**config.mk**
```make
export PLATFORM = asap7
export DESIGN_NAME = serial_sub_ctrl
export DESIGN_NICKNAME = d
export VERILOG_FILES = /design/src/rtl/serial_sub_ctrl_pkg.sv /design/src/rtl/serial_sub_ctrl_cell.sv /design/src/rtl/serial_sub_ctrl.sv
export SDC_FILE = /design/constraint.sdc
export NUM_CORES = 1
export LEC_CHECK = 0
export ABC_CLOCK_PERIOD_IN_PS = 373
export BUFFER_PORTS_ARGS = -buffer_cell BUFx4_ASAP7_75t_R
export CORE_MARGIN = 1
export CORE_UTILIZATION = 55
export CORNER = BC
export CTS_CLUSTER_SIZE = 12
export DETAILED_ROUTE_END_ITERATION = 8
export GPL_TIMING_DRIVEN = 0
export HOLD_SLACK_MARGIN = 12.0
export PLACE_DENSITY = 0.78
export SYNTH_ARGS = -nofsm -noshare
export SYNTH_HDL_FRONTEND = slang
export SYNTH_SLANG_ARGS = --single-unit
```
**constraint.sdc**
```tcl
# times in ps, capacitances in fF
create_clock -name clk -period 373 [get_ports clk]
set_input_delay 55.95 -clock clk [delete_from_list [all_inputs] [get_ports clk]]
set_output_delay 55.95 -clock clk [all_outputs]
set_load 0.5 [all_outputs]
```
**src/rtl/serial_sub_ctrl_pkg.sv**
```systemverilog
// Shared definitions for the bit-serial subtractor controller: FSM state
// encoding and the counter-width helper.
package serial_sub_ctrl_pkg;
  localparam int ST_W = 2;

  typedef enum logic [ST_W-1:0] {
    IDLE  = 2'd0,
    SHIFT = 2'd1,
    DONE  = 2'd2
  } state_e;

  // One extra bit so that WIDTH=1 still yields a non-empty counter.
  function automatic int cnt_w(input int width);
    return $clog2(width) + 1;
  endfunction
endpackage

```
**src/rtl/serial_sub_ctrl_cell.sv**
```systemverilog
// 1-bit full subtractor: i_a - i_b - i_bin.
module full_sub_cell (
  input  logic i_a,
  input  logic i_b,
  input  logic i_bin,
  output logic o_diff,
  output logic o_borr
);
  assign o_diff = i_a ^ i_b ^ i_bin;
  assign o_borr = (~i_a & i_b) | (~(i_a ^ i_b) & i_bin);
endmodule

```
**src/rtl/serial_sub_ctrl.sv**
```systemverilog
// Bit-serial WIDTH-bit subtractor: one full-subtractor cell, LSB first,
// WIDTH shift cycles per operation followed by a one-cycle done pulse.
module serial_sub_ctrl
  import serial_sub_ctrl_pkg::*;
#(
  parameter int WIDTH = 8
) (
  input  logic             clk,
  input  logic             rst,
  input  logic             start,
  input  logic [WIDTH-1:0] a,
  input  logic [WIDTH-1:0] b,
  output logic             busy,
  output logic             done,
  output logic [WIDTH-1:0] diff,
  output logic             borrow_out
);
  localparam int CW = cnt_w(WIDTH);

  state_e           r_state, w_state_nxt;
  logic [WIDTH-1:0] r_a_sh, r_b_sh, r_res, w_res_nxt;
  logic [CW-1:0]    r_cnt;
  logic             r_brw;
  logic             w_diff, w_borr, w_last;

  full_sub_cell u_cell (
    .i_a   (r_a_sh[0]),
    .i_b   (r_b_sh[0]),
    .i_bin (r_brw),
    .o_diff(w_diff),
    .o_borr(w_borr)
  );

  assign w_last = (r_cnt == CW'(WIDTH - 1));

  // The result register fills from the top; a 1-bit result has no tail to keep.
  generate
    if (WIDTH == 1) begin : g_res1
      assign w_res_nxt = w_diff;
    end else begin : g_resn
      assign w_res_nxt = {w_diff, r_res[WIDTH-1:1]};
    end
  endgenerate

  always_comb begin
    w_state_nxt = r_state;
    case (r_state)
      IDLE:    if (start) w_state_nxt = SHIFT;
      SHIFT:   if (w_last) w_state_nxt = DONE;
      DONE:    w_state_nxt = IDLE;
      default: w_state_nxt = IDLE;
    endcase
  end

  always_ff @(posedge clk) begin
    if (rst) begin
      r_state    <= IDLE;
      r_a_sh     <= '0;
      r_b_sh     <= '0;
      r_res      <= '0;
      r_cnt      <= '0;
      r_brw      <= 1'b0;
      busy       <= 1'b0;
      done       <= 1'b0;
      diff       <= '0;
      borrow_out <= 1'b0;
    end else begin
      r_state <= w_state_nxt;
      done    <= 1'b0;
      case (r_state)
        IDLE: begin
          if (start) begin
            r_a_sh <= a;
            r_b_sh <= b;
            r_brw  <= 1'b0;
            r_cnt  <= '0;
            busy   <= 1'b1;
          end
        end
        SHIFT: begin
          r_a_sh <= r_a_sh >> 1;
          r_b_sh <= r_b_sh >> 1;
          r_res  <= w_res_nxt;
          r_brw  <= w_borr;
          r_cnt  <= r_cnt + 1'b1;
          // Results publish only here, so they stay stable across a new start.
          if (w_last) begin
            diff       <= w_res_nxt;
            borrow_out <= w_borr;
            done       <= 1'b1;
            busy       <= 1'b0;
          end
        end
        default: ;
      endcase
    end
  end
endmodule
```
==> metrics, run 1 <==
outcome=completed; fmax=6.06 GHz; row count=25; post-CTS setup buffers=0; fin area=32.1 sq um; I/O pins=30; Final Core Density=0.683; cell-internal power=235 uW; synth warn=1; max-cap violations=0; via/cell ratio=6.46; die width=9.04 microns; crit end category=primary output; P&R area growth vs syn=17.9%; flop2flop setup slack=211 ps; residual DRC count=0; leakage=0.0176 uW; ranking of synthesized cells by area=DFFHQNx1, AOI221x1, OA21x2; Worst R2R Start=r_state[0]; Clk pwr share=0.246; Detail Placement HPWL=331 microns; Setup TNS=0 ps; die height=9.04 microns; Synth area leader=DFFHQNx1; worst clock skew=3.36 ps; Sequential Power Share=0.569; cell count of the worst reg-to-reg path=7; CTS tree=built; most common cell after layout, fill and taps aside=DFFHQNx1; FILL cells=239; Post-Synthesis Cells=178; Yosys top cell area share=0.439; Post-DP Area=31.6 sq um; maximum VDD drop=1.76 mV; share of layout cells above drive strength 1=0.371; CTS max path bufs=2; clk sinks=41; Syn Std Cell Area=27.3 sq um; Worst-path clk slew=26 ps; worst setup path end=borrow_out; CP max-delay cell=DFFHQNx1; kind of start point of the critical path=flip-flop; DR iter-0 viols=15; Tcrit/Tclk final=0.443; worst-skew pair later-pin latency=39 ps; core area=47.0 sq um; CP peak stage delay=45 ps; Ant. Diodes=0; Setup Crit Path Kind=reg2out; first-pass GRT wire length=768 microns; Hold Slack=33.9 ps; die area=81.7 sq um; gr ovfl total=0; worst-path fanout max=2; Vias=1698; hold buffers post-CTS=0; drt wl/cell=1.71 microns; post-CTS sizing=0; starting density of the core=0.580; Hold Violations, Final=0; # H-tree levels=2; Worst EP required=317 ps; Sw Ratio=0.274; Comb pwr share=0.185; syn nets=198; Tot GR Track Use=0.0750; 1st-pass router iterations=4; WP data arrival=109 ps; R2R Path End=r_a_sh[5]; Yosys cell types=28; Pins Over Slew Limit=0; largest net degree at the start of global routing=12; Synth Area per Inst=0.153 sq um; PD cells=10100 nW/um^2; Buffers on Ports=28; commonest non-fill, non-tap cells in the layout=DFFHQNx1, BUFx4, INVx1, AOI221x1, OA21x2; Total Wirelength=449 microns; overall power=323 uW; clk root buf=BUFx2; sw power=88.7 uW; vias in the first global route=1756; RSZ-0062 raised after global routing=false; cell breakdown of the critical path=INVx1, BUFx4; Worst-Margin Slew=42.1 ps; Worst Setup SP=borrow_out; Routed Antenna Nets=0; Post-layout nets=233; Worst Hold Class=in2reg; Num CTS Buffers=5; sequential area share after synthesis=0.439; crit path time final=165 ps; synthesis-stage register bit count=41; GPL Wtd Cong=0.509; max_slew headroom=0.868; Final setup violation count=0
## critical path: cells and delay by family (launching register included)
family                 cells  cell delay, ps
DFF                        1              45
buffers and inverters      2              25
## metrics by stage
step	instances	worst slack (ps)
floorplan	178	220
CTS	263	207
finish	263	208
global route	263	203
global placement	256	202
detailed placement	256	201
## synthesized netlist by cell type (all sizes together)
library cell	n
OR3	3
INV	22
AOI21	4
OA22	2
AND4	3
AND3	6
OAI22	1
OA211	1
FA	1
OR2	1
NOR3	1
BUF	14
OR4	1
AOI221	20
AND2	4
OA21	19
DFFHQN	41
NOR2	6
AO21	4
AOI211	6
AO32	1
NAND2	17
## power by group through the flow
stage / clock network, uW / logic [uW] / registers, uW
floorplan: 0 / 47.9 / 190
global placement: 0 / 59.1 / 190
detailed placement: 0 / 59.7 / 190
CTS: 80.7 / 60.0 / 184
global route: 84.5 / 62.5 / 185
finish: 79.7 / 59.8 / 184
## cells by family (layout without fill, tap and decap cells)
family,count (synthesis),in the layout,share of synthesized area
flops,41,41,0.439
compound gates,58,58,0.314
simple gates,42,42,0.142
buf+inv,36,71,0.0979
fa+ha+maj,1,1,0.00749
## worst min-delay path by stage
stage	start	end	slack [ps]	cells after the start
finish	rst	diff[6]	34	2
global route	rst	diff[6]	32	2
CTS	rst	diff[6]	33	2
detailed placement	borrow_out	borrow_out	36	1
global placement	diff[0]	diff[0]	36	1
floorplan	borrow_out	borrow_out	35	1
## registers in the layout, summed over array words and instances, names as in the netlist
| name | count |
|---|---|
| borrow_out | 1 |
| busy | 1 |
| diff | 8 |
| done | 1 |
| r_a_sh | 8 |
| r_b_sh | 8 |
| r_brw | 1 |
| r_cnt | 4 |
| r_res | 7 |
| r_state | 2 |
## layer usage
metal / GRT usage / wire length, microns
M3: 0.145 / 215
M5: 0.0338 / 26
M4: 0.0292 / 28
M6: 0 / 0
M2: 0.160 / 178
M7: 0 / 0
## area by class of cell
class                   count  area, sq um  share of cell area
multi-input cells         101         12.6               0.393
well taps                  50         1.46              0.0454
plain buffers              14         1.66              0.0517
flip-flops and latches     41         12.0               0.372
inverters                  22         1.01              0.0313
clock buffers               7        0.554              0.0172
repair buffers             28         2.86              0.0890
Power figures use the tool's default switching activity.
==> inputs of run 2 (changes only) <==
ABC_CLOCK_PERIOD_IN_PS = 135   (was 373)
CORE_UTILIZATION = 51   (was 55)
PLACE_DENSITY = 0.76   (was 0.78)
clock period = 135 ps   (was 373 ps; I/O delays follow)
==> run 2 against run 1 <==
Effect of this change:
- non-clock buffer count increased by 42
- flip-flop and latch count unchanged
- clock-buffer cell count unchanged
- sequential share of layout area decreased by 5.2 points
- wire length increased by 12%
- the flow now finishes with violations (setup timing)
- combinational power increased to 3.7 times the previous value
- final cell count increased by 17%
==> metrics, run 2 (synthesis gave the netlist of run 1 again) <==
outcome=finished, violations left; violated checks=setup timing; final worst slack=-24.5 ps (-232 ps); vias in the first global route=1884 (+7.3%); Final Core Density=0.736 (+0.0528); worst clock skew=4.49 ps (+1.14 ps); crit path time final=160 ps; max-cap violations=0 (unchanged); drt wl/cell=1.64 microns (-4.0%); clk sinks=41 (unchanged); Final setup violation count=41 (+41); share of layout cells above drive strength 1=0.531 (+0.160); gr ovfl total=0 (unchanged); flop2flop setup slack=-25 ps (-235 ps); clk root buf=BUFx2; Tcrit/Tclk final=1.18; M2 WL=198 microns (+11%); residual DRC count=0 (unchanged); leakage=0.0233 uW (+32%); maximum VDD drop=6.35 mV (+260%); first-pass GRT wire length=840 microns (+9.4%); Hold Path End=r_a_sh[5]; row count=26 (+4.0%); die height=9.31 microns (+3.0%); min-delay src=a[5]; largest net degree at the start of global routing=14 (+2); cell count of the worst reg-to-reg path=8 (+1); Worst-path clk slew=30 ps (+4 ps); area of the multi-input gates=13.3 sq um (+5.3%); # H-tree levels=2 (unchanged); M3 Wirelength=256 microns (+19%); 1st-pass router iterations=2 (-2); WL M4=32 microns (+14%); Worst Hold Class=in2reg; biggest regs=diff x8, r_a_sh x8, r_b_sh x8; number of placed cells counting well taps=258 (+0.78%); Hold Violations, Final=0 (unchanged); Worst EP required=162 ps (-155 ps); Detail Placement HPWL=342 microns (+3.2%); crit end category=flip-flop; via/cell ratio=6.34 (-1.8%); CTS tree=built; Tot GR Track Use=0.0744 (-0.000664); worst-path fanout max=7 (+5); max_slew headroom=0.866 (-0.00206); Routed Antenna Nets=0 (unchanged); I/O pins=30 (unchanged); PD cells=28400 nW/um^2 (+180%); Post-DP Area=32.4 sq um (+2.5%); overall power=1060 uW (+230%); Worst-Margin Slew=42.7 ps (+0.660 ps); Non-Filler Instances=308 (+17%); Setup TNS=-671 ps (-671 ps); RSZ-0062 raised after global routing=true; Num CTS Buffers=5 (unchanged); commonest non-fill, non-tap cells in the layout=DFFHQNx1, BUFx2, BUFx4; GPL Wtd Cong=0.520 (+2.2%); Pins Over Slew Limit=0 (unchanged); P&R area growth vs syn=37.2%; fmax=6.27 GHz; most common cell after layout, fill and taps aside=DFFHQNx1; Post-layout nets=275 (+18%); Ant. Diodes=0 (unchanged); worst-skew pair later-pin latency=41 ps (+2 ps); WP data arrival=186 ps (+77 ps); core area=50.8 sq um (+8.0%); DR iter-0 viols=17 (+2); starting density of the core=0.536 (-0.0431); kind of start point of the critical path=flip-flop; hold depth=4 (+2); Total Wirelength=505 microns (+12%); sequential standard cell area=12.0 sq um (+0.12%); R2R Path End=r_b_sh[5]; Setup Crit Path Kind=reg2reg; CTS max path bufs=2 (unchanged); Buffers on Ports=28 (unchanged); FILL cells=222 (-7.1%); die area=86.7 sq um (+6.1%); fin area=37.4 sq um (+16%); Vias=1952 (+15%); Worst R2R Start=r_state[0]; die width=9.31 microns (+3.0%)
[run 2: changes by cell type in the layout (fill, tap and decap cells not counted), sizes merged]
cell,before,now
BUF,49,91
INV,22,23
[run 2: metrics by stage]
stage / worst slack [ps] / hold slack (ps)
global route: -27.1 / 12.4
floorplan: -12.4 / 26.6
detailed placement: -19.0 / 36.7
finish: -24.5 / 13.0
global placement: -17.3 / 36.0
CTS: -19.7 / -5.38
[run 2: where the power goes]
part	switching, uW	total (uW)	internal (uW)	leakage (uW)
clock network	161	332	171	0.000810
logic	101	222	120	0.0158
registers	18.7	508	489	0.00671
total	281	1060	781	0.0233
[run 2: area by class of cell]
class,count,area share
Multi-Input combinational cell,101,0.356
Sequential cell,41,0.320
Timing Repair Buffer,71,0.179
Buffer,13,0.0515
Tap cell,52,0.0406
Inverter,22,0.0269
Clock buffer,7,0.0246
Clock inverter,1,0.00195
[run 2: timing repair]
action                                 in CTS  in global routing
gates cloned                                3                  1
pin swaps                                  10                 15
endpoints found under the hold margin      21                  9
hold buffers                               17                  7
setup buffers                               9                  7
resized for setup                          14                  7
setup endpoints to repair                  38                 47
[run 2: worst max path at each step]
stage,start,endpoint,slack [ps]
after floorplan,r_state[1],r_a_sh[2],-12
after global placement,r_state[1],r_a_sh[2],-17
after detailed placement,r_state[0],r_brw,-19
after CTS,r_state[1],diff[5],-20
after global routing,r_state[0],r_a_sh[2],-27
final,r_state[0],r_b_sh[5],-25
[run 2: critical path, stage by stage (launching register included)]
cell and delay [ps]:
DFFHQNx1 44, BUFx3 16, INVx2 6, BUFx6f 13, NAND2x2 10, BUFx6f 19, BUFx12f 16, NAND2x2 6
AOI221x1 11
[run 2: routing by layer]
metal | global-route usage | vias up | part of all wire
M7 | 0 | - | 0
M6 | 0 | 0 | 0
M5 | 0.0235 | 0 | 0.034
M4 | 0.0248 | 28 | 0.063
M3 | 0.154 | 88 | 0.51
M2 | 0.158 | 1059 | 0.39
M1 | - | 777 | -
==> inputs of run 3 (changes only) <==
PLACE_DENSITY = unset   (was 0.76)
PLACE_DENSITY_LB_ADDON = 0.2   (was unset)
==> run 3 against run 2 <==
Effect of this change:
- the run still ends with setup timing unresolved
- non-clock buffer count decreased by 10
- total power decreased by 10%
- core utilization decreased by 1.7 points
- fmax increased by 1.7%
- highest routed layer unchanged
==> metrics, run 3 (synthesis gave the netlist of run 1 again) <==
leakage=0.0224 uW (-4.0%); PD cells=26100 nW/um^2 (-8.0%); crit-path most repeated cell=BUFx6f; Comb pwr share=0.234 (+0.025); cell family with most CP delay=buffers and inverters; # H-tree levels=2 (unchanged); gr ovfl total=0 (unchanged); clk sinks=41 (unchanged); Worst R2R Start=r_state[0]; I/O pins=30 (unchanged); via/cell ratio=6.34 (about the same); Ant. Diodes=0 (unchanged); max_slew headroom=0.871 (+0.00473); crit end category=flip-flop; die area=86.7 sq um (unchanged); vias in the first global route=1924 (+2.1%); M3 Wirelength=255 microns (-0.39%); Vias=1883 (-3.5%); commonest non-fill, non-tap cells in the layout=DFFHQNx1, BUFx2, BUFx4; WL M4=32 microns (unchanged); final worst slack=-21.8 ps (+2.69 ps); Sequential Power Share=0.533 (+0.054); worst-skew pair later-pin latency=39 ps (-2 ps); FILL cells=233 (+5.0%); worst setup path end=r_b_sh[6]; Routed Antenna Nets=0 (unchanged); P&R area growth vs syn=34.0%; 1st-pass router iterations=2 (unchanged); Total Wirelength=500 microns (-0.99%); Hold Violations, Final=0 (unchanged); Final setup violation count=41 (unchanged); R2R Path End=r_b_sh[6]; Setup Crit Path Kind=reg2reg; first-pass GRT wire length=860 microns (+2.4%); largest net degree at the start of global routing=12 (-2); die width=9.31 microns (unchanged); worst clock skew=3.47 ps (-1.02 ps); Post-DP Area=32.4 sq um (unchanged); Worst-Margin Slew=41.2 ps (-1.51 ps); CP peak stage delay=49 ps (+5 ps); share of layout cells above drive strength 1=0.510 (-0.0210); WP data arrival=184 ps (-3 ps); crit path time final=157 ps (-2.69 ps); flop2flop setup slack=-22 ps (+3 ps); Buffers on Ports=28 (unchanged); core area=50.8 sq um (unchanged); CP max-delay cell=DFFHQNx1; row count=26 (unchanged); fmax=6.38 GHz (+1.7%); Worst EP required=162 ps (about the same); DR iter-0 viols=44 (+27); M2 WL=194 microns (-2.0%); drt wl/cell=1.68 microns (+2.7%); Worst Setup SP=r_state[0]; Sw Ratio=0.277 (+0.0118); Clk pwr share=0.233 (-0.080); number of placed cells counting well taps=258 (unchanged); most common cell after layout, fill and taps aside=DFFHQNx1; residual DRC count=0 (unchanged); cell breakdown of the critical path=INVx2, BUFx6f, NAND2x2, BUFx6f, BUFx6f, OA21x2, AOI221x1; fin area=36.5 sq um (-2.3%); Hold Slack=13.2 ps (+0.175 ps); max-cap violations=0 (unchanged); sw power=264 uW (-6.2%); GPL Wtd Cong=0.503 (-3.3%); RSZ-0062 raised after global routing=true; starting density of the core=0.536 (unchanged); CTS max path bufs=2 (unchanged); maximum VDD drop=5.87 mV (-7.5%); CP bufs+invs=4 (-1); Detail Placement HPWL=346 microns (+1.2%); CTS tree=built; Num CTS Buffers=5 (unchanged); cell count of the worst reg-to-reg path=7 (-1); worst-path fanout max=7 (unchanged); DR top layer=M5; kind of start point of the critical path=flip-flop; Tot GR Track Use=0.0759 (+0.00150); die height=9.31 microns (unchanged); Crit. path cell count=7 (-1); violated checks=setup timing; Pins Over Slew Limit=0 (unchanged); Worst-path clk slew=26 ps (-4 ps); Post-layout nets=265 (-3.6%); Tcrit/Tclk final=1.16 (-0.0199); biggest regs=diff x8, r_a_sh x8, r_b_sh x8; cell-internal power=690 uW (-12%); clk root buf=BUFx2; outcome=finished, violations left; Non-Filler Instances=297 (-3.6%); Worst Hold Class=in2reg
## run 3: changes by cell type in the layout (fill, tap and decap cells not counted), sizes merged
| cell | before | now |
|---|---|---|
| INV | 23 | 22 |
| BUF | 91 | 81 |
## run 3: power by group through the flow
| stage | sequential (uW) | clock, uW | combinational (uW) |
|---|---|---|---|
| 2_1_floorplan | 524 | 0 | 144 |
| 3_3_place_gp | 526 | 0 | 176 |
| 3_5_place_dp | 526 | 0 | 178 |
| 4_1_cts | 508 | 225 | 218 |
| 5_1_grt | 510 | 234 | 232 |
| 6_report | 509 | 222 | 223 |
## run 3: timing repair
action / CTS / global route
hold buffers: 18 / 0
resized for setup: 24 / 6
setup endpoints to repair: 38 / 41
hold endpoints to repair: 20 / 0
cloned: 4 / 0
setup buffers: 10 / 1
pin swaps: 8 / 12
## run 3: routing by layer
metal,global-route usage,up-vias
M2,0.165,1028
M7,0,-
M1,-,756
M5,0.0206,0
M6,0,0
M3,0.157,79
M4,0.0244,20
## run 3: per-stage QoR
stage	setup slack, ps	util	setup TNS (ps)	total power (uW)
2_1_floorplan	-12.4	-	-258	668
3_3_place_gp	-18.5	0.637	-466	702
3_5_place_dp	-19.2	0.637	-503	705
4_1_cts	-20.7	0.710	-529	951
5_1_grt	-25.4	0.719	-683	976
6_report	-21.8	0.719	-545	954
## run 3: worst min-delay path by stage
stage,slack (ps),to,from,cells past startpoint
5_1_grt,13,r_a_sh[4],a[4],4
2_1_floorplan,27,r_a_sh[0],a[0],2
4_1_cts,14,r_b_sh[2],b[2],4
3_3_place_gp,36,diff[0],diff[0],1
6_report,13,r_a_sh[0],a[0],4
3_5_place_dp,37,diff[7],diff[7],1
## run 3: cell type report
cell class	count	area (sq um)	area share
plain buffers	13	1.95	0.0535
clock buffers	7	0.554	0.0152
inverters	22	1.01	0.0276
multi-input cells	101	13.4	0.366
flip-flops and latches	41	12.0	0.327
well taps	52	1.52	0.0415
repair buffers	61	6.15	0.169
## run 3: worst register-to-register path, stage delays in order, from the launching register on
cell	delay, ps
DFFHQNx1	49
INVx2	11
BUFx6f	15
NAND2x2	7
BUFx6f	18
BUFx6f	18
OA21x2	18
AOI221x1	11
